Note: the PDK is modified. The flow below ran on ASAP7 with modified .lib files, in which the cells' delays, pin capacitances and power were randomly rescaled. The results are therefore not those of the original ASAP7. The other PDK files (.lef, .gds, wire RC) are unchanged.

--- src/rtl/pipelined_carry_adder.sv ---
// rtl/pipelined_carry_adder.sv - pipelined add/subtract unit with valid/ready handshake
//
// Purpose: PROC_SIZE-bit add/subtract. The carry chain is cut into STAGES
// chunks of CW = PROC_SIZE/STAGES bits, with one register boundary per chunk.
// Fixed latency of STAGES cycles; one operation per cycle when not stalled.
//
// Ports:
//   clk                 clock, all state on rising edge
//   rst                 synchronous reset, active-high
//   in_valid, in_ready  operand handshake for a, b, sub (sub=1: a-b)
//   out_valid, out_ready result handshake for sum, cout
//   sum, cout           result modulo 2^PROC_SIZE, carry out of MSB (sub: 1 = no borrow)
//   ovf                 signed overflow, present only with PIPELINED_CARRY_ADDER_OVF_EN
//
// Optional feature macro: PIPELINED_CARRY_ADDER_OVF_EN

module pipelined_carry_adder #(
   parameter int PROC_SIZE = 16,
   parameter int STAGES    = 4
) (
   input  logic                 clk,
   input  logic                 rst,
   input  logic                 in_valid,
   output logic                 in_ready,
   input  logic [PROC_SIZE-1:0] a,
   input  logic [PROC_SIZE-1:0] b,
   input  logic                 sub,
   output logic                 out_valid,
   input  logic                 out_ready,
   output logic [PROC_SIZE-1:0] sum,
   output logic                 cout
`ifdef PIPELINED_CARRY_ADDER_OVF_EN
   ,
   output logic                 ovf
`endif
);

   localparam int CW = PROC_SIZE / STAGES;

   logic advance;

   // The pipe moves as one unit: a stalled output freezes every stage,
   // bubbles included, so nothing is lost or duplicated.
   assign advance  = !out_valid || out_ready;
   assign in_ready = advance;

   for (genvar k = 0; k < STAGES; k++) begin : g_stage
      localparam int LO = k * CW;
      localparam int HI = (k + 1) * CW;

      // Operand bits from chunk k upward: chunk k is added here, the
      // upper chunks are skewed onward to the following stages.
      logic [PROC_SIZE-LO-1:0] a_src;
      logic [PROC_SIZE-LO-1:0] b_src;
      logic                    cin;
      logic                    vin;
      logic [CW:0]             add_d;
      logic [HI-1:0]           res_d;

      logic                    valid_q;
      logic                    carry_q;
      // Result chunks 0..k travel together (deskew of the lower chunks).
      logic [HI-1:0]           res_q;

      assign add_d = {1'b0, a_src[CW-1:0]} + {1'b0, b_src[CW-1:0]} + {{CW{1'b0}}, cin};

      if (k == 0) begin : g_first
         // Subtract as a + ~b + 1; sub is captured with the operands.
         assign a_src = a;
         assign b_src = sub ? ~b : b;
         assign cin   = sub;
         assign vin   = in_valid;
         assign res_d = add_d[CW-1:0];
      end else begin : g_next
         assign a_src = g_stage[k-1].g_skew.a_q;
         assign b_src = g_stage[k-1].g_skew.b_q;
         assign cin   = g_stage[k-1].carry_q;
         assign vin   = g_stage[k-1].valid_q;
         assign res_d = {add_d[CW-1:0], g_stage[k-1].res_q};
      end

      always_ff @(posedge clk) begin
         if (rst) begin
            valid_q <= 1'b0;
            carry_q <= 1'b0;
            res_q   <= '0;
         end else if (advance) begin
            valid_q <= vin;
            carry_q <= add_d[CW];
            res_q   <= res_d;
         end
      end

      if (k < STAGES - 1) begin : g_skew
         logic [PROC_SIZE-HI-1:0] a_q;
         logic [PROC_SIZE-HI-1:0] b_q;

         always_ff @(posedge clk) begin
            if (advance) begin
               a_q <= a_src[PROC_SIZE-LO-1:CW];
               b_q <= b_src[PROC_SIZE-LO-1:CW];
            end
         end
      end

`ifdef PIPELINED_CARRY_ADDER_OVF_EN
      if (k == STAGES - 1) begin : g_ovf
         logic ovf_q;

         // Carry into the MSB equals a_msb ^ b_eff_msb ^ sum_msb.
         always_ff @(posedge clk) begin
            if (rst) begin
               ovf_q <= 1'b0;
            end else if (advance) begin
               ovf_q <= add_d[CW] ^ (a_src[CW-1] ^ b_src[CW-1] ^ add_d[CW-1]);
            end
         end
      end
`endif
   end

   assign out_valid = g_stage[STAGES-1].valid_q;
   assign sum       = g_stage[STAGES-1].res_q;
   assign cout      = g_stage[STAGES-1].carry_q;

`ifdef PIPELINED_CARRY_ADDER_OVF_EN
   assign ovf = g_stage[STAGES-1].g_ovf.ovf_q;
`endif

endmodule

--- config.mk ---
export PLATFORM = asap7
export DESIGN_NAME = pipelined_carry_adder
export DESIGN_NICKNAME = d
export VERILOG_FILES = /design/src/rtl/pipelined_carry_adder.sv
export SDC_FILE = /design/constraint.sdc
export NUM_CORES = 1
export LEC_CHECK = 0
export ABC_AREA = 1
export BC_NLDM_LIB_FILES = /design/modified/asap7sc7p5t_AO_RVT_FF_nldm_211120.lib /design/modified/asap7sc7p5t_INVBUF_RVT_FF_nldm_220122.lib /design/modified/asap7sc7p5t_OA_RVT_FF_nldm_211120.lib /design/modified/asap7sc7p5t_SIMPLE_RVT_FF_nldm_211120.lib /design/modified/asap7sc7p5t_SEQ_RVT_FF_nldm_220123.lib
export BUFFER_PORTS_ARGS = -buffer_cell BUFx2_ASAP7_75t_R
export CORE_AREA = 1 1 14.4 14.6
export CORNER = BC
export CTS_CLUSTER_SIZE = 8
export DETAILED_ROUTE_END_ITERATION = 16
export DIE_AREA = 0 0 15.4 15.6
export PLACE_DENSITY = 0.59
export SLEW_MARGIN = 25
export SYNTH_ARGS = -nofsm -noshare
export SYNTH_HDL_FRONTEND = slang
export SYNTH_SLANG_ARGS = --single-unit
--- constraint.sdc ---
# times in ps, capacitances in fF
create_clock -name clk -period 406 [get_ports clk]
set_input_delay 20.3 -clock clk [delete_from_list [all_inputs] [get_ports clk]]
set_output_delay 20.3 -clock clk [all_outputs]
set_load 3 [all_outputs]
--- asap7_excerpts/config.mk ---
# Some lines of asap7/config.mk
# A value set with ?= is a default, which the design's own settings replace.
export DONT_USE_CELLS          = *x1p*_ASAP7* *xp*_ASAP7*
export DONT_USE_CELLS          += SDF* ICG*
export MIN_ROUTING_LAYER       ?= M2
export MIN_CLK_ROUTING_LAYER   ?= M4
export MAX_ROUTING_LAYER       ?= M7
--- asap7_excerpts/tech.lef ---
# Some lines of asap7/lef/asap7_tech_1x_201209.lef
LAYER M1
  TYPE ROUTING ;
  DIRECTION VERTICAL ;
  PITCH 0.036 ;
  WIDTH 0.018 ;
END M1
LAYER M2
  TYPE ROUTING ;
  DIRECTION HORIZONTAL ;
  WIDTH 0.018 ;
  PITCH 0.045 0.036 ;
END M2
LAYER M3
  TYPE ROUTING ;
  DIRECTION VERTICAL ;
  PITCH 0.036 ;
  WIDTH 0.018 ;
END M3
LAYER M4
  TYPE ROUTING ;
  DIRECTION HORIZONTAL ;
  PITCH 0.048 ;
  WIDTH 0.024 ;
END M4
LAYER M5
  TYPE ROUTING ;
  DIRECTION VERTICAL ;
  PITCH 0.048 ;
  WIDTH 0.024 ;
END M5
LAYER M6
  TYPE ROUTING ;
  DIRECTION HORIZONTAL ;
  PITCH 0.064 ;
  WIDTH 0.032 ;
END M6
LAYER M7
  TYPE ROUTING ;
  DIRECTION VERTICAL ;
  PITCH 0.064 ;
  WIDTH 0.032 ;
  TYPE ROUTING ;
  DIRECTION VERTICAL ;
END M7
# Some lines of asap7/lef/asap7sc7p5t_28_R_1x_220121a.lef
SITE asap7sc7p5t
  CLASS CORE ;
  SIZE 0.054 BY 0.270 ;
END asap7sc7p5t
--- asap7_excerpts/setRC.tcl ---
# Some lines of asap7/setRC.tcl
# Resistance in kohm and capacitance in fF, per um of wire. Final timing uses extracted values instead.
set_layer_rc -layer M2 -resistance 4.62311E-02 -capacitance 1.84542E-01
set_layer_rc -layer M3 -resistance 3.63251E-02 -capacitance 1.53955E-01
set_layer_rc -layer M4 -resistance 2.03083E-02 -capacitance 1.89434E-01
set_layer_rc -layer M5 -resistance 1.93005E-02 -capacitance 1.71593E-01
set_layer_rc -layer M6 -resistance 1.18619E-02 -capacitance 1.76146E-01
set_layer_rc -layer M7 -resistance 1.25311E-02 -capacitance 1.47030E-01
set_wire_rc -signal -resistance 3.23151E-02 -capacitance 1.73323E-01
set_wire_rc -clock -resistance 5.13971E-02 -capacitance 1.44549E-01
--- asap7_excerpts/modified/cells.lib ---
/* Modified .lib (not the original ASAP7 values) */
/* An excerpt, not the whole library; the values are the modified ones that the flow read. It holds,
   for a selection of cell families, the type with the most instances after synthesis (run 1). It
   also covers part of the worst setup path after synthesis (run 1). Some of that path's arcs have
   their delay table, with only the index points near the path's slews and loads. Of an arc's
   conditions, only those that set its delay on the path are kept. The other tables are samples, cut
   to their first index points. Units and nominal conditions, the same in each file, are given once.
   Everything else is left out. */
/* /design/modified/asap7sc7p5t_AO_RVT_FF_nldm_211120.lib (modified) */
library (asap7sc7p5t_AO_RVT_FF_nldm_211120) {
  delay_model : table_lookup;
  capacitive_load_unit (1,ff);
  leakage_power_unit : "1pW";
  time_unit : "1ps";
  voltage_unit : "1V";
  nom_voltage : 0.77;
  lu_table_template (delay_template_7x7_x1) {
    variable_1 : input_net_transition;
    variable_2 : total_output_net_capacitance;
  }
  power_lut_template (power_template_7x7_x1) {
    variable_1 : input_transition_time;
    variable_2 : total_output_net_capacitance;
  }
  cell (AO21x1_ASAP7_75t_R) {
    area : 0.08748;
    leakage_power () {
      value : 63.1516;
    }
    pin (Y) {
      direction : output;
      function : "(A1 * A2) + (B)";
      timing () {
        related_pin : "A2";
        timing_sense : positive_unate;
        timing_type : combinational;
        cell_rise (delay_template_7x7_x1) {
          index_1 ("40, 80");
          index_2 ("0.72, 1.44");
          values ( \
            "35.794, 40.2282", \
            "42.8003, 47.3165" \
          );
        }
        cell_fall (delay_template_7x7_x1) {
          index_1 ("20, 40");
          index_2 ("0.72, 1.44");
          values ( \
            "33.5825, 37.7923", \
            "40.647, 44.9775" \
          );
        }
      }
      internal_power () {
        related_pin : "B";
        when : "(!A1 * !A2)";
        rise_power (power_template_7x7_x1) {
          index_1 ("5, 10, 20");
          index_2 ("0.72, 1.44, 2.88");
          values ( \
            "0.156949, 0.164333, 0.170736", \
            "0.149413, 0.155489, 0.162117", \
            "0.145001, 0.150508, 0.157508" \
          );
        }
      }
    }
    pin (A1) {
      direction : input;
      capacitance : 0.589008;
    }
    pin (A2) {
      direction : input;
      capacitance : 0.602464;
    }
    pin (B) {
      direction : input;
      capacitance : 0.60274;
    }
  }
  cell (AO22x1_ASAP7_75t_R) {
    area : 0.13122;
    pin (Y) {
      direction : output;
      function : "(A1 * A2) + (B1 * B2)";
      timing () {
        related_pin : "B1";
        timing_sense : positive_unate;
        timing_type : combinational;
        when : "(!A1 * A2 * B2)";
        cell_rise (delay_template_7x7_x1) {
          index_1 ("10, 20, 40");
          index_2 ("0.72, 1.44");
          values ( \
            "30.5964, 35.4038", \
            "33.8531, 38.6915", \
            "38.5546, 43.5268" \
          );
        }
      }
    }
    pin (A1) {
      direction : input;
      capacitance : 0.394365;
    }
    pin (A2) {
      direction : input;
      capacitance : 0.428538;
    }
    pin (B1) {
      direction : input;
      capacitance : 0.417512;
    }
    pin (B2) {
      direction : input;
      capacitance : 0.442823;
    }
  }
}
/* /design/modified/asap7sc7p5t_INVBUF_RVT_FF_nldm_220122.lib (modified) */
library (asap7sc7p5t_INVBUF_RVT_FF_nldm_211120) {
  lu_table_template (delay_template_7x7_x1) {
    variable_1 : input_net_transition;
    variable_2 : total_output_net_capacitance;
  }
  cell (BUFx2_ASAP7_75t_R) {
    area : 0.0729;
    leakage_power () {
      value : 109.593;
    }
    pin (Y) {
      direction : output;
      function : "A";
      timing () {
        related_pin : "A";
        timing_sense : positive_unate;
        timing_type : combinational;
        cell_rise (delay_template_7x7_x1) {
          index_1 ("5, 10");
          index_2 ("1.44, 2.88, 5.76");
          values ( \
            "12.833, 15.1458, 19.2469", \
            "14.375, 16.6819, 20.7855" \
          );
        }
      }
    }
    pin (A) {
      direction : input;
      capacitance : 0.605894;
    }
  }
  cell (INVx1_ASAP7_75t_R) {
    area : 0.04374;
    leakage_power () {
      value : 40.1179;
    }
    pin (Y) {
      direction : output;
      function : "!A";
      timing () {
        related_pin : "A";
        timing_sense : negative_unate;
        timing_type : combinational;
        cell_fall (delay_template_7x7_x1) {
          index_1 ("10, 20, 40");
          index_2 ("0.72, 1.44, 2.88, 5.76");
          values ( \
            "6.14685, 8.25418, 11.8245, 18.6936", \
            "7.73906, 10.5666, 14.9333, 22.0992", \
            "9.72506, 13.5374, 19.4421, 28.3399" \
          );
        }
      }
    }
    pin (A) {
      direction : input;
      capacitance : 0.738413;
    }
  }
}
/* /design/modified/asap7sc7p5t_OA_RVT_FF_nldm_211120.lib (modified) */
library (asap7sc7p5t_OA_RVT_FF_nldm_211120) {
  lu_table_template (delay_template_7x7_x1) {
    variable_1 : input_net_transition;
    variable_2 : total_output_net_capacitance;
  }
  cell (OA211x2_ASAP7_75t_R) {
    area : 0.11664;
    leakage_power () {
      value : 87.896;
    }
    pin (Y) {
      direction : output;
      function : "(A1 * B * C) + (A2 * B * C)";
      timing () {
        related_pin : "A1";
        timing_sense : positive_unate;
        timing_type : combinational;
        cell_rise (delay_template_7x7_x1) {
          index_1 ("5, 10");
          index_2 ("1.44, 2.88, 5.76");
          values ( \
            "20.9077, 24.023, 29.1682", \
            "22.441, 25.4529, 30.6229" \
          );
        }
      }
    }
    pin (A1) {
      direction : input;
      capacitance : 0.568224;
    }
    pin (A2) {
      direction : input;
      capacitance : 0.59894;
    }
    pin (B) {
      direction : input;
      capacitance : 0.458868;
    }
    pin (C) {
      direction : input;
      capacitance : 0.469624;
    }
  }
}
/* /design/modified/asap7sc7p5t_SIMPLE_RVT_FF_nldm_211120.lib (modified) */
library (asap7sc7p5t_SIMPLE_RVT_FF_nldm_250407) {
  lu_table_template (delay_template_7x7) {
    variable_1 : input_net_transition;
    variable_2 : total_output_net_capacitance;
  }
  power_lut_template (power_template_7x7) {
    variable_1 : input_transition_time;
    variable_2 : total_output_net_capacitance;
  }
  cell (FAx1_ASAP7_75t_R) {
    area : 0.20412;
    cell_leakage_power : 164.336;
    leakage_power () {
      value : 164.336;
    }
    pin (CON) {
      direction : output;
      function : "(!A * !B) + (!A * !CI) + (!B * !CI)";
      timing () {
        related_pin : "B";
        timing_sense : negative_unate;
        timing_type : combinational;
        when : "(!A * CI)";
        cell_rise (delay_template_7x7) {
          index_1 ("10, 20");
          index_2 ("2.88, 5.76");
          values ( \
            "43.8343, 67.2032", \
            "48.5799, 72.0813" \
          );
        }
      }
    }
    pin (SN) {
      direction : output;
      function : "(A * B * !CI) + (A * !B * CI) + (!A * B * CI) + (!A * !B * !CI)";
    }
    pin (A) {
      direction : input;
      capacitance : 2.00241;
    }
    pin (B) {
      direction : input;
      capacitance : 2.19714;
    }
    pin (CI) {
      direction : input;
      capacitance : 1.61826;
    }
  }
  cell (NAND2x1_ASAP7_75t_R) {
    area : 0.08748;
    cell_leakage_power : 78.8646;
    leakage_power () {
      value : 78.8646;
    }
    pin (Y) {
      direction : output;
      function : "(!A) + (!B)";
      timing () {
        related_pin : "A";
        timing_sense : negative_unate;
        timing_type : combinational;
        cell_rise (delay_template_7x7) {
          index_1 ("5, 10");
          index_2 ("0.72, 1.44");
          values ( \
            "13.1834, 16.5872", \
            "15.9698, 19.3939" \
          );
        }
      }
    }
    pin (A) {
      direction : input;
      capacitance : 1.00345;
    }
    pin (B) {
      direction : input;
      capacitance : 1.00491;
    }
  }
  cell (NOR2x1_ASAP7_75t_R) {
    area : 0.08748;
    cell_leakage_power : 45.8729;
    leakage_power () {
      value : 45.8729;
    }
    pin (Y) {
      direction : output;
      function : "(!A * !B)";
      timing () {
        related_pin : "A";
        timing_sense : negative_unate;
        timing_type : combinational;
        cell_rise (delay_template_7x7) {
          index_1 ("5, 10");
          index_2 ("0.72, 1.44, 2.88");
          values ( \
            "7.07036, 9.03887, 12.889", \
            "8.34035, 10.3717, 14.2411" \
          );
        }
      }
      internal_power () {
        related_pin : "B";
        rise_power (power_template_7x7) {
          index_1 ("5, 10, 20");
          index_2 ("0.72, 1.44, 2.88");
          values ( \
            "0.588605, 0.602207, 0.613148", \
            "0.573481, 0.584762, 0.599628", \
            "0.570809, 0.576532, 0.586013" \
          );
        }
      }
    }
    pin (A) {
      direction : input;
      capacitance : 1.13302;
    }
    pin (B) {
      direction : input;
      capacitance : 1.14836;
    }
  }
  cell (XOR2x2_ASAP7_75t_R) {
    area : 0.16038;
    cell_leakage_power : 121.444;
    leakage_power () {
      value : 121.444;
    }
    pin (Y) {
      direction : output;
      function : "(A * !B) + (!A * B)";
      timing () {
        related_pin : "A";
        timing_sense : non_unate;
        timing_type : combinational;
        cell_rise (delay_template_7x7) {
          index_1 ("5, 10, 20");
          index_2 ("1.44, 2.88, 5.76");
          values ( \
            "37.5534, 41.7563, 48.9109", \
            "39.9389, 44.1485, 51.3016", \
            "44.0875, 48.3006, 55.4582" \
          );
        }
      }
    }
    pin (A) {
      direction : input;
      capacitance : 0.936076;
    }
    pin (B) {
      direction : input;
      capacitance : 1.01684;
    }
  }
}
/* /design/modified/asap7sc7p5t_SEQ_RVT_FF_nldm_220123.lib (modified) */
library (asap7sc7p5t_SEQ_RVT_FF_nldm_220123) {
  lu_table_template (delay_template_7x7) {
    variable_1 : input_net_transition;
    variable_2 : total_output_net_capacitance;
  }
  power_lut_template (passive_power_template_7x1) {
    variable_1 : input_transition_time;
  }
  cell (DFFHQNx1_ASAP7_75t_R) {
    area : 0.2916;
    leakage_power () {
      value : 220.019;
    }
    pin (QN) {
      direction : output;
      function : "IQN";
      timing () {
        related_pin : "CLK";
        timing_sense : non_unate;
        timing_type : rising_edge;
        cell_rise (delay_template_7x7) {
          index_1 ("5, 10, 20");
          index_2 ("1.44, 2.88");
          values ( \
            "70.4638, 80.8125", \
            "73.3767, 83.7372", \
            "78.3275, 88.6743" \
          );
        }
      }
    }
    pin (CLK) {
      direction : input;
      capacitance : 0.563771;
      internal_power () {
        when : "(!D * !QN)";
        fall_power (passive_power_template_7x1) {
          index_1 ("5, 10, 20");
          values ( \
            "0.868626, 0.861615, 0.855374" \
          );
        }
      }
    }
    pin (D) {
      direction : input;
      capacitance : 0.671058;
    }
    ff (IQN,IQNN) {
      clocked_on : "CLK";
      next_state : "!D";
    }
  }
}
The following results are with the modified .lib, not the original.
After elaboration in Yosys (flattened, before gate mapping). Cells that the tools add are included.

Register bits: 96. Output and inout bits: 19.

$add $sub $neg: 8. Mux-type cells: 1. Bitwise gates (word level): 1. Reductions and logical operators: 2.

Operator list (number): 4-bit by 4-bit adder with 5-bit output (4); 5-bit by 1-bit adder with 5-bit output (4); 16-bit 2-to-1 mux (1); 16-bit NOT (1); 1-bit logical NOT (1); 1-bit logical OR (1).

Longest topological paths before layout. Gate-level depths: netlist (run 1).

Depth after elaboration: 4. Mapped depth: 10. Mapped depth without buffers: 9.

Worst setup path before layout (run 1). OpenSTA, ideal clock, no wires.

Path type: register -> register. From: register g_stage[0].g_skew.a_q[0]. To: register g_stage[1].res_q[7]. Setup time: 21.4 ps. Arrival time: 329.6 ps. Data required time: 384.6 ps. Path slack: 55.1 ps. Stages on the path, launching flop included: 9. Clock period less this slack: 350.9 ps. Cells stage by stage: DFFHQNx1 > INVx1 > FAx1 > AO21x1 > AO22x1 > INVx1 > FAx1 > AO21x1 > AOI21x1.

Word-level cells in the longest chain between the ends: 2.

RTL lines: start, declared (RTL line 95) `logic [PROC_SIZE-HI-1:0] a_q;`; start signal, assigned (RTL line 100) `a_q <= a_src[PROC_SIZE-LO-1:CW];`; 4-bit by 4-bit adder with 5-bit output (RTL line 65) `assign add_d = {1'b0, a_src[CW-1:0]} + {1'b0, b_src[CW-1:0]} + {{CW{1'b0}}, cin};`; 5-bit by 1-bit adder with 5-bit output (RTL line 65); end signal, assigned (RTL line 90) `res_q <= res_d;`; end, declared (RTL line 63) `logic [HI-1:0] res_q;`.

No other way between the ends. A chain may end at the register's enable or synchronous reset.

Worst setup path after layout (run 1). Same ends and word-level chain as after synthesis.

The excerpt's cells in the synthesized netlist (run 1).
Cells by type: DFFHQNx1 (number 96, total area 27.994 um2); INVx1 (number 78, total area 3.412 um2); AO21x1 (number 63, total area 5.511 um2); NOR2x1 (number 59, total area 5.161 um2); NAND2x1 (number 37, total area 3.237 um2); OA211x2 (number 36, total area 4.199 um2); BUFx2 (number 24, total area 1.750 um2); XOR2x2 (number 17, total area 2.726 um2); FAx1 (number 10, total area 2.041 um2); AO22x1 (number 3, total area 0.394 um2); types not in the excerpt (12) (number 37, total area 4.607 um2); all cells (number 460, total area 61.032 um2).

Worst setup path after synthesis (run 1), arc by arc. OpenSTA, ideal clock, no wires.

Path type: register -> register. Clock arrival at the launching flip-flop: 0.0 ps.

Arc by arc: DFFHQNx1 (timing arc CLK -> QN, edge in and out rise -> rise, slew at the input 0.0 ps, load capacitance 1.83 fF, arc delay 70.4 ps, arrival at the output 70.4 ps); INVx1 (timing arc A -> Y, edge in and out rise -> fall, slew at the input 37.5 ps, load capacitance 2.20 fF, arc delay 16.2 ps, arrival at the output 86.5 ps); FAx1 (timing arc B -> CON, edge in and out fall -> rise, slew at the input 20.0 ps, load capacitance 2.90 fF, arc delay 48.7 ps, arrival at the output 135.3 ps); AO21x1 (timing arc A2 -> Y, edge in and out rise -> rise, slew at the input 76.6 ps, load capacitance 0.42 fF, arc delay 40.3 ps, arrival at the output 175.6 ps); AO22x1 (timing arc B1 -> Y, edge in and out rise -> rise, slew at the input 14.8 ps, load capacitance 0.74 fF, arc delay 32.3 ps, arrival at the output 207.9 ps); INVx1 (timing arc A -> Y, edge in and out rise -> fall, slew at the input 19.6 ps, load capacitance 1.62 fF, arc delay 11.0 ps, arrival at the output 218.9 ps); FAx1 (timing arc CI -> CON, edge in and out fall -> rise, slew at the input 13.3 ps, load capacitance 1.00 fF, arc delay 27.6 ps, arrival at the output 246.4 ps); FAx1 (timing arc CON -> SN, edge in and out rise -> fall, slew at the input 45.4 ps, load capacitance 0.60 fF, arc delay 21.5 ps, arrival at the output 267.9 ps); AO21x1 (timing arc A2 -> Y, edge in and out fall -> fall, slew at the input 31.9 ps, load capacitance 1.18 fF, arc delay 40.5 ps, arrival at the output 308.4 ps); AOI21x1 (timing arc B -> Y, edge in and out fall -> rise, slew at the input 19.0 ps, load capacitance 0.67 fF, arc delay 21.2 ps, arrival at the output 329.6 ps).

Arrival time: 329.6 ps. Data required time: 384.6 ps. Path slack: 55.1 ps.

The following results are with the modified .lib, not the original.
==> impl_metrics.json, run 1 <==
{
  "core_um2": 180,
  "drive_gt1_frac": 0.326,
  "grt_max_degree": 45,
  "synth.avg_cell_area_um2": 0.133,
  "stdcell_area_um2": 70.0,
  "cap_violations": 0,
  "final-setup-viol-count": 0,
  "rrSetupSlack_ps": 31,
  "hold_depth": 3,
  "cts_hold_buf": 29,
  "cts_tree": "done",
  "start_kind": "flop",
  "die_w_um": 15.4,
  "min_period_ps": 375,
  "worstSkewPairLatency_ps": 50,
  "syn-num-nets": 507,
  "grt_overflow": 0,
  "fp-row-count": 50,
  "cts_num_sinks": 96,
  "max_freq_ghz": 2.66,
  "synth_common_cells": "96 x DFFHQNx1, 78 x INVx1, 63 x AO21x1",
  "drt-wirelength-per-cell_um": 1.40,
  "cp-end-kind": "flop",
  "netlist.area_leader.share": 0.459,
  "grt_pass1_wl_um": 1530,
  "crit_required_ps": 435,
  "utilization": 0.389,
  "clk_pin_slew_ps": 23,
  "cts_inserted_buffers": 9,
  "ys.flop_type": "DFFHQNx1",
  "rr_worst_depth": 8,
  "drc": 0,
  "dpl.hpwl_um": 644,
  "cts_max_path_buffers": 2,
  "cts_resized": 0,
  "syn-instance-count": 460,
  "crit_arrival_ps": 405,
  "cts-htree-levels": 3,
  "grt_usage": 0.0483,
  "grt_pass1_vias": 3479,
  "drtPass1Iterations": 2,
  "drv_slew": 0,
  "timing_hold_violations_final": 0,
  "drt_wl_total_um": 894,
  "synthArstFlopShare": 0,
  "diodes": 0,
  "pre_cts_ws_ps": 43.7,
  "nNetsFinal": 582,
  "areaGrowthSynthToFinish_pct": 14.7,
  "drtAntennaViolNets": 0,
  "synth.area.top_cells": "DFFHQNx1 46%, AO21x1 9.0%, NOR2x1 8.5%",
  "synth_seq_area_share": 0.459,
  "start_util": 0.339,
  "hold_path_class": "in2reg",
  "outcome": "finished, final reports clean",
  "postCtsSetupBuffers": 0,
  "vias_per_cell": 5.62,
  "die-area_um2": 240,
  "clock_skew_ps": 3.47,
  "r2r_end": "g_stage[1].res_q[7]",
  "die_h_um": 15.6,
  "synth.most_common_cell": "DFFHQNx1",
  "yosysTopAreaCell": "DFFHQNx1",
  "vias": 3596,
  "synth_area_um2": 61.0,
  "rsz0062_at_grt": "false",
  "path_max_fanout": 3,
  "synth_cell_types": 22,
  "root_buffer": "BUFx4",
  "regToRegStartpoint": "g_stage[0].g_skew.a_q[0]",
  "slew_headroom": 0.451,
  "p_per_area_nw_per_um2": 13200,
  "min_from": "b[0]",
  "ys.warnings.count": 1,
  "worst_slack_ps": 30.6,
  "ys_ff_latch": 96,
  "crit_type": "reg2reg",
  "finalCritPeriodShare": 0.925,
  "cellLeakagePower_nw": 47.0,
  "worst_pin_slew_ps": 176,
  "hold_end": "g_stage[0].res_q[0]",
  "drt_first_iter_violations": 60,
  "pin_count": 56,
  "portBuffers": 55,
  "post_dp_cell_area_um2": 66.3,
  "fin_hold_ws_ps": 3.41,
  "vdd_drop_max_uv": 3060,
  "setup_tns_ps": 0,
  "gp_congestion": 0.510
}
==> cell families (layout without fill, tap and decap cells) <==
family | Yosys count | count (layout) | share of synthesized area
xor gates and xnor gates | 23 | 23 | 0.0612
adders and majority gates | 10 | 10 | 0.0334
buffers and inverters | 109 | 189 | 0.0956
and+or+nand+nor | 99 | 99 | 0.145
DFF | 96 | 96 | 0.459
AOI/OAI and AO/OA | 123 | 123 | 0.206
==> placed cells by master, fill, tap and decap left out, types with 9 or more instances in the layout <==
master    count
NAND2x1      37
OA211x2      36
XOR2x2       17
BUFx4         9
DFFHQNx1     96
BUFx2        88
FAx1         10
OAI21x1       9
AO21x1       63
INVx1        78
NOR2x1       59
==> flip-flops by register name (all words and copies together), names as in the netlist <==
register and cells:
sum 16, cout 1, g_stage.carry_q 3, g_stage.g_skew.b_q 24, g_stage.g_skew.a_q 24, g_stage.res_q 24
g_stage.valid_q 3, out_valid 1
==> where the power goes <==
group          total, W  switching (W)  internal [W]  leakage, nW
Combinational  0.000200      0.0000850      0.000115         23.8
Sequential     0.000520      0.0000297      0.000491         21.9
Clock          0.000203       0.000129     0.0000742         1.31
Total          0.000924       0.000244      0.000680         47.0
==> per-layer routing <==
| metal | global-route usage | up-vias | wire (µm) |
|---|---|---|---|
| M6 | 0 | 0 | 0 |
| M4 | 0.0153 | 38 | 45 |
| M7 | 0 | - | 0 |
| M5 | 0.0249 | 0 | 39 |
| M2 | 0.112 | 1883 | 421 |
| M3 | 0.0858 | 109 | 387 |
| M1 | - | 1566 | - |
==> area by class of cell <==
| cell class | instances | area (µm²) |
|---|---|---|
| Clock inverter | 5 | 0.394 |
| Multi-Input combinational cell | 255 | 27.2 |
| Fill cell | 937 | 110 |
| Tap cell | 100 | 2.92 |
| Timing Repair Buffer | 91 | 6.77 |
| Sequential cell | 96 | 28.0 |
| Inverter | 82 | 3.66 |
| Clock buffer | 11 | 1.06 |
==> worst max path at each step <==
| stage | startpoint | end | cells past startpoint |
|---|---|---|---|
| finish | g_stage[0].g_skew.a_q[0] | g_stage[1].res_q[7] | 8 |
| global route | g_stage[0].g_skew.a_q[0] | g_stage[1].res_q[7] | 8 |
| CTS | g_stage[0].g_skew.a_q[0] | g_stage[1].res_q[7] | 8 |
| detailed placement | g_stage[0].g_skew.a_q[0] | g_stage[1].res_q[7] | 8 |
| global placement | g_stage[0].g_skew.a_q[0] | g_stage[1].res_q[7] | 8 |
| floorplan | g_stage[0].g_skew.a_q[0] | g_stage[1].res_q[7] | 8 |
==> critical path, stage by stage (launching register included) <==
cell and delay, ps:
DFFHQNx1 81, INVx1 19, FAx1 44, AO21x1 46, AO22x1 40, INVx1 12
FAx1 47, AO21x1 42, AOI21x1 22
==> through the flow <==
stage          total power (W)  std cells
6_report              0.000924        640
5_1_grt               0.000953        640
4_1_cts               0.000930        638
3_5_place_dp          0.000732        593
3_3_place_gp          0.000729        593
2_1_floorplan         0.000700        460
Note: power is estimated with default switching activity, not from simulation.
==> run 2, diff against run 1 <==
RECOVER_POWER = 25   (was default)
The following results are with the modified .lib, not the original.
==> impl_metrics.json, run 2 (synthesis results as in run 1) <==
{
  "outcome": "finished, final reports clean",
  "die-area_um2": 240,
  "pin_count": 56,
  "dp.cells": 593,
  "drtPass1Iterations": 2,
  "drive_gt1_frac": 0.322,
  "p_clk_frac": 0.220,
  "layout_commonest_cell": "DFFHQNx1",
  "final_cell_mix": "96 x DFFHQNx1, 89 x BUFx2, 79 x INVx1",
  "p_sw_w": 0.000244,
  "vdd_drop_max_uv": 3060,
  "cp-end-kind": "flop",
  "post_dp_cell_area_um2": 66.3,
  "grt_overflow": 0,
  "areaGrowthSynthToFinish_pct": 14.5,
  "drtAntennaViolNets": 0,
  "drt_first_iter_violations": 61,
  "hold_path_class": "in2reg",
  "finalCritPeriodShare": 0.923,
  "path_max_fanout": 3,
  "vias": 3589,
  "clock_skew_ps": 3.50,
  "cts-htree-levels": 3,
  "swShare": 0.264,
  "max_freq_ghz": 2.67,
  "drt_wl_total_um": 896,
  "fp-row-count": 50,
  "die_h_um": 15.6,
  "setup_tns_ps": 0,
  "timing_hold_violations_final": 0,
  "stdcell_area_um2": 69.9,
  "cellLeakagePower_nw": 46.8,
  "postCtsSetupBuffers": 0,
  "core_um2": 180,
  "rsz0062_at_grt": "false",
  "dpl.hpwl_um": 644,
  "cts_max_path_buffers": 2,
  "p_int_w": 0.000680,
  "worstSkewPairLatency_ps": 50,
  "worst_pin_slew_ps": 175,
  "gp_congestion": 0.510,
  "nNetsFinal": 582,
  "drc": 0,
  "multi_input_area_um2": 27.1,
  "grt_usage": 0.0483,
  "crit_required_ps": 436,
  "slew_headroom": 0.453,
  "combPwrFrac": 0.216,
  "pre_cts_ws_ps": 43.7,
  "grt_pass1_wl_um": 1530,
  "area.sequential_um2": 28.0,
  "cts_hold_buf": 29,
  "cts_inserted_buffers": 9,
  "final-setup-viol-count": 0,
  "portBuffers": 55,
  "diodes": 0,
  "root_buffer": "BUFx4",
  "drv_slew": 0,
  "die_w_um": 15.4,
  "fill_cells": 938,
  "power_w": 0.000924,
  "clk_pin_slew_ps": 23,
  "start_util": 0.339,
  "min_period_ps": 375,
  "drt-wirelength-per-cell_um": 1.40,
  "grt_pass1_vias": 3479,
  "cts_tree": "done",
  "crit_type": "reg2reg",
  "cts_resized": 0,
  "cts_num_sinks": 96,
  "start_kind": "flop",
  "worst_slack_ps": 31.3,
  "cap_violations": 0,
  "p_per_area_nw_per_um2": 13200,
  "reg.largest.list": "g_stage.g_skew.a_q: 24 flops, g_stage.g_skew.b_q: 24 flops, g_stage.res_q: 24 flops",
  "final_cells": 640,
  "grt_max_degree": 45,
  "vias_per_cell": 5.61,
  "crit_arrival_ps": 405,
  "p_seq_frac": 0.563,
  "rrSetupSlack_ps": 31
}
## run 2: cell count changes in the layout (fill, tap and decap cells not counted)
| cell | previous run | this run |
|---|---|---|
| BUFx3 | 4 | 3 |
| BUFx2 | 88 | 89 |
| NOR2x2 | 1 | 0 |
| INVx3 | 5 | 4 |
| INVx1 | 78 | 79 |
| NOR2x1 | 59 | 60 |
## run 2: final timing paths
check | start | end | depth (start not counted)
hold / removal | b[0] | g_stage[0].res_q[0] | 3
hold reg to reg | g_stage[2].res_q[2] | sum[2] | 2
setup reg to reg | g_stage[0].g_skew.a_q[0] | g_stage[1].res_q[7] | 8
setup / recovery | g_stage[0].g_skew.a_q[0] | g_stage[1].res_q[7] | 8
## run 2: power groups by stage
stage          Clock, W  Sequential (W)  Combinational [W]
2_1_floorplan         0        0.000534           0.000166
3_3_place_gp          0        0.000537           0.000192
3_5_place_dp          0        0.000537           0.000195
4_1_cts        0.000207        0.000521           0.000202
5_1_grt        0.000218        0.000523           0.000211
6_report       0.000204        0.000520           0.000200
## run 2: final cells by class
type	instances	area share
Multi-Input combinational cell	255	0.388
Inverter	82	0.0519
Timing Repair Buffer	91	0.0966
Tap cell	100	0.0417
Sequential cell	96	0.401
Clock inverter	5	0.00563
Clock buffer	11	0.0152
## run 2: worst max-delay path: stages, from the launching register on
cell	delay, ps
DFFHQNx1	81
INVx1	19
FAx1	44
AO21x1	46
AO22x1	40
INVx1	12
FAx1	47
AO21x1	42
AOI21x1	22
## run 2: metrics by stage
step,hold WS (ps),util
2_1_floorplan,25.5,-
3_3_place_gp,38.1,0.368
3_5_place_dp,37.9,0.368
4_1_cts,0.393,0.388
5_1_grt,0.963,0.388
6_report,3.43,0.388
## run 2: routing by layer
layer / vias up / track usage / wire length, µm / part of all wire
M1: 1566 / - / - / -
M2: 1874 / 0.112 / 422 / 0.47
M3: 111 / 0.0858 / 388 / 0.43
M4: 38 / 0.0153 / 46 / 0.051
M5: 0 / 0.0249 / 39 / 0.044
M6: 0 / 0 / 0 / 0
M7: - / 0 / 0 / 0
==> run 3, diff against run 2 <==
PLACE_DENSITY = 0.52   (was 0.59)
The following results are with the modified .lib, not the original.
==> impl_metrics.json, run 3 (synthesis results as in run 1) <==
{
  "worst_pin_slew_ps": 295,
  "areaGrowthSynthToFinish_pct": 14.2,
  "max_freq_ghz": 2.61,
  "setup_tns_ps": 0,
  "vias_per_cell": 5.64,
  "cts_resized": 0,
  "dp.cells": 591,
  "grt_pass1_wl_um": 1540,
  "drt_first_iter_violations": 93,
  "crit_arrival_ps": 420,
  "start_util": 0.339,
  "wl_m2_um": 418,
  "min_period_ps": 383,
  "cts_max_path_buffers": 2,
  "hold_path_class": "in2reg",
  "fill_cells": 915,
  "die_w_um": 15.4,
  "rsz0062_at_grt": "false",
  "portBuffers": 55,
  "vdd_drop_max_uv": 2680,
  "wl_m4_um": 52,
  "power_w": 0.000926,
  "fp-row-count": 50,
  "final-setup-viol-count": 0,
  "gp_congestion": 0.514,
  "postCtsSetupBuffers": 0,
  "crit_type": "reg2reg",
  "drt-wirelength-per-cell_um": 1.38,
  "grt_overflow": 0,
  "core_um2": 180,
  "utilization": 0.387,
  "dpl.hpwl_um": 613,
  "finalCritPeriodShare": 0.944,
  "cellLeakagePower_nw": 46.7,
  "reg.largest.list": "g_stage.g_skew.a_q: 24 flops, g_stage.g_skew.b_q: 24 flops, g_stage.res_q: 24 flops",
  "wl_m3_um": 373,
  "final_cell_mix": "96 x DFFHQNx1, 85 x BUFx2, 78 x INVx1",
  "path_max_fanout": 78,
  "cts_num_sinks": 96,
  "grt_usage": 0.0483,
  "pre_cts_ws_ps": 45.3,
  "drtAntennaViolNets": 0,
  "clock_skew_ps": 3.71,
  "pin_count": 56,
  "die-area_um2": 240,
  "crit_required_ps": 443,
  "worstSkewPairLatency_ps": 49,
  "cts-htree-levels": 3,
  "clk_pin_slew_ps": 22,
  "cts_inserted_buffers": 9,
  "drive_gt1_frac": 0.318,
  "drt_wl_total_um": 877,
  "grt_max_degree": 79,
  "drv_slew": 0,
  "diodes": 0,
  "worst_slack_ps": 22.9,
  "die_h_um": 15.6,
  "grt_pass1_vias": 3507,
  "cap_violations": 0,
  "layout_commonest_cell": "DFFHQNx1",
  "outcome": "finished, final reports clean",
  "drc": 0,
  "cts_tree": "done",
  "slew_headroom": 0.0793,
  "p_per_area_nw_per_um2": 13300,
  "root_buffer": "BUFx4",
  "timing_hold_violations_final": 0,
  "vias": 3575,
  "cp-end-kind": "flop",
  "nNetsFinal": 577,
  "start_kind": "flop",
  "drtPass1Iterations": 4,
  "final_cells": 634
}
## run 3: cell count changes in the layout (fill, tap and decap cells not counted), moves of 2 or more
cell    delta
BUFx4f     +3
INVx3      -2
BUFx2      -4
BUFx3      -3
## run 3: cell type report
class                      count  area, µm²  area share
sequential                    96       28.0       0.402
timing repair buffer          86       6.42      0.0921
multi-input combinational    255       27.2       0.390
clock buffer                  13       1.34      0.0192
inverter                      82       3.66      0.0525
tap                          100       2.92      0.0418
clock inverter                 2      0.160     0.00230
## run 3: metal layers
metal | part of all wire | up-vias | global-route usage
M7 | 0 | - | 0
M6 | 0 | 0 | 0
M5 | 0.038 | 0 | 0.0210
M4 | 0.059 | 39 | 0.0190
M3 | 0.43 | 114 | 0.0850
M2 | 0.48 | 1866 | 0.113
M1 | - | 1556 | -
## run 3: where the power goes
group / total (W) / leakage (nW) / internal [W] / switching [W]
clock: 0.000206 / 1.39 / 0.0000838 / 0.000122
combinational: 0.000200 / 23.4 / 0.000115 / 0.0000845
sequential: 0.000520 / 21.9 / 0.000491 / 0.0000293
## run 3: path summary, 6_finish.rpt
check / from / cells past startpoint / endpoint / slack, ps
worst max-delay path: out_valid / 5 / g_stage[2].res_q[10] / 23
worst min register to register: g_stage[0].res_q[1] / 2 / g_stage[1].res_q[1] / 75
worst max register to register: out_valid / 5 / g_stage[2].res_q[10] / 23
worst min-delay path: a[0] / 3 / g_stage[0].res_q[0] / 3
## run 3: through the flow
step                      hold WS, ps  cell area (µm²)
after floorplan                  25.5             61.0
after global placement           37.4             66.2
after detailed placement         37.3             66.2
after CTS                       0.240             69.7
after global routing            0.441             69.7
final                            3.12             69.7
## run 3: critical path, stage by stage (launching register included)
cell and delay, ps:
DFFHQNx1 90, NOR2x2 19, BUFx2 80, AO21x1 88
AO21x1 36, INVx1 8
## run 3: timing repair
item	4_1_cts	5_1_grt
hold buffers	27	1
setup endpoints to repair	0	0
endpoints found under the hold margin	14	1
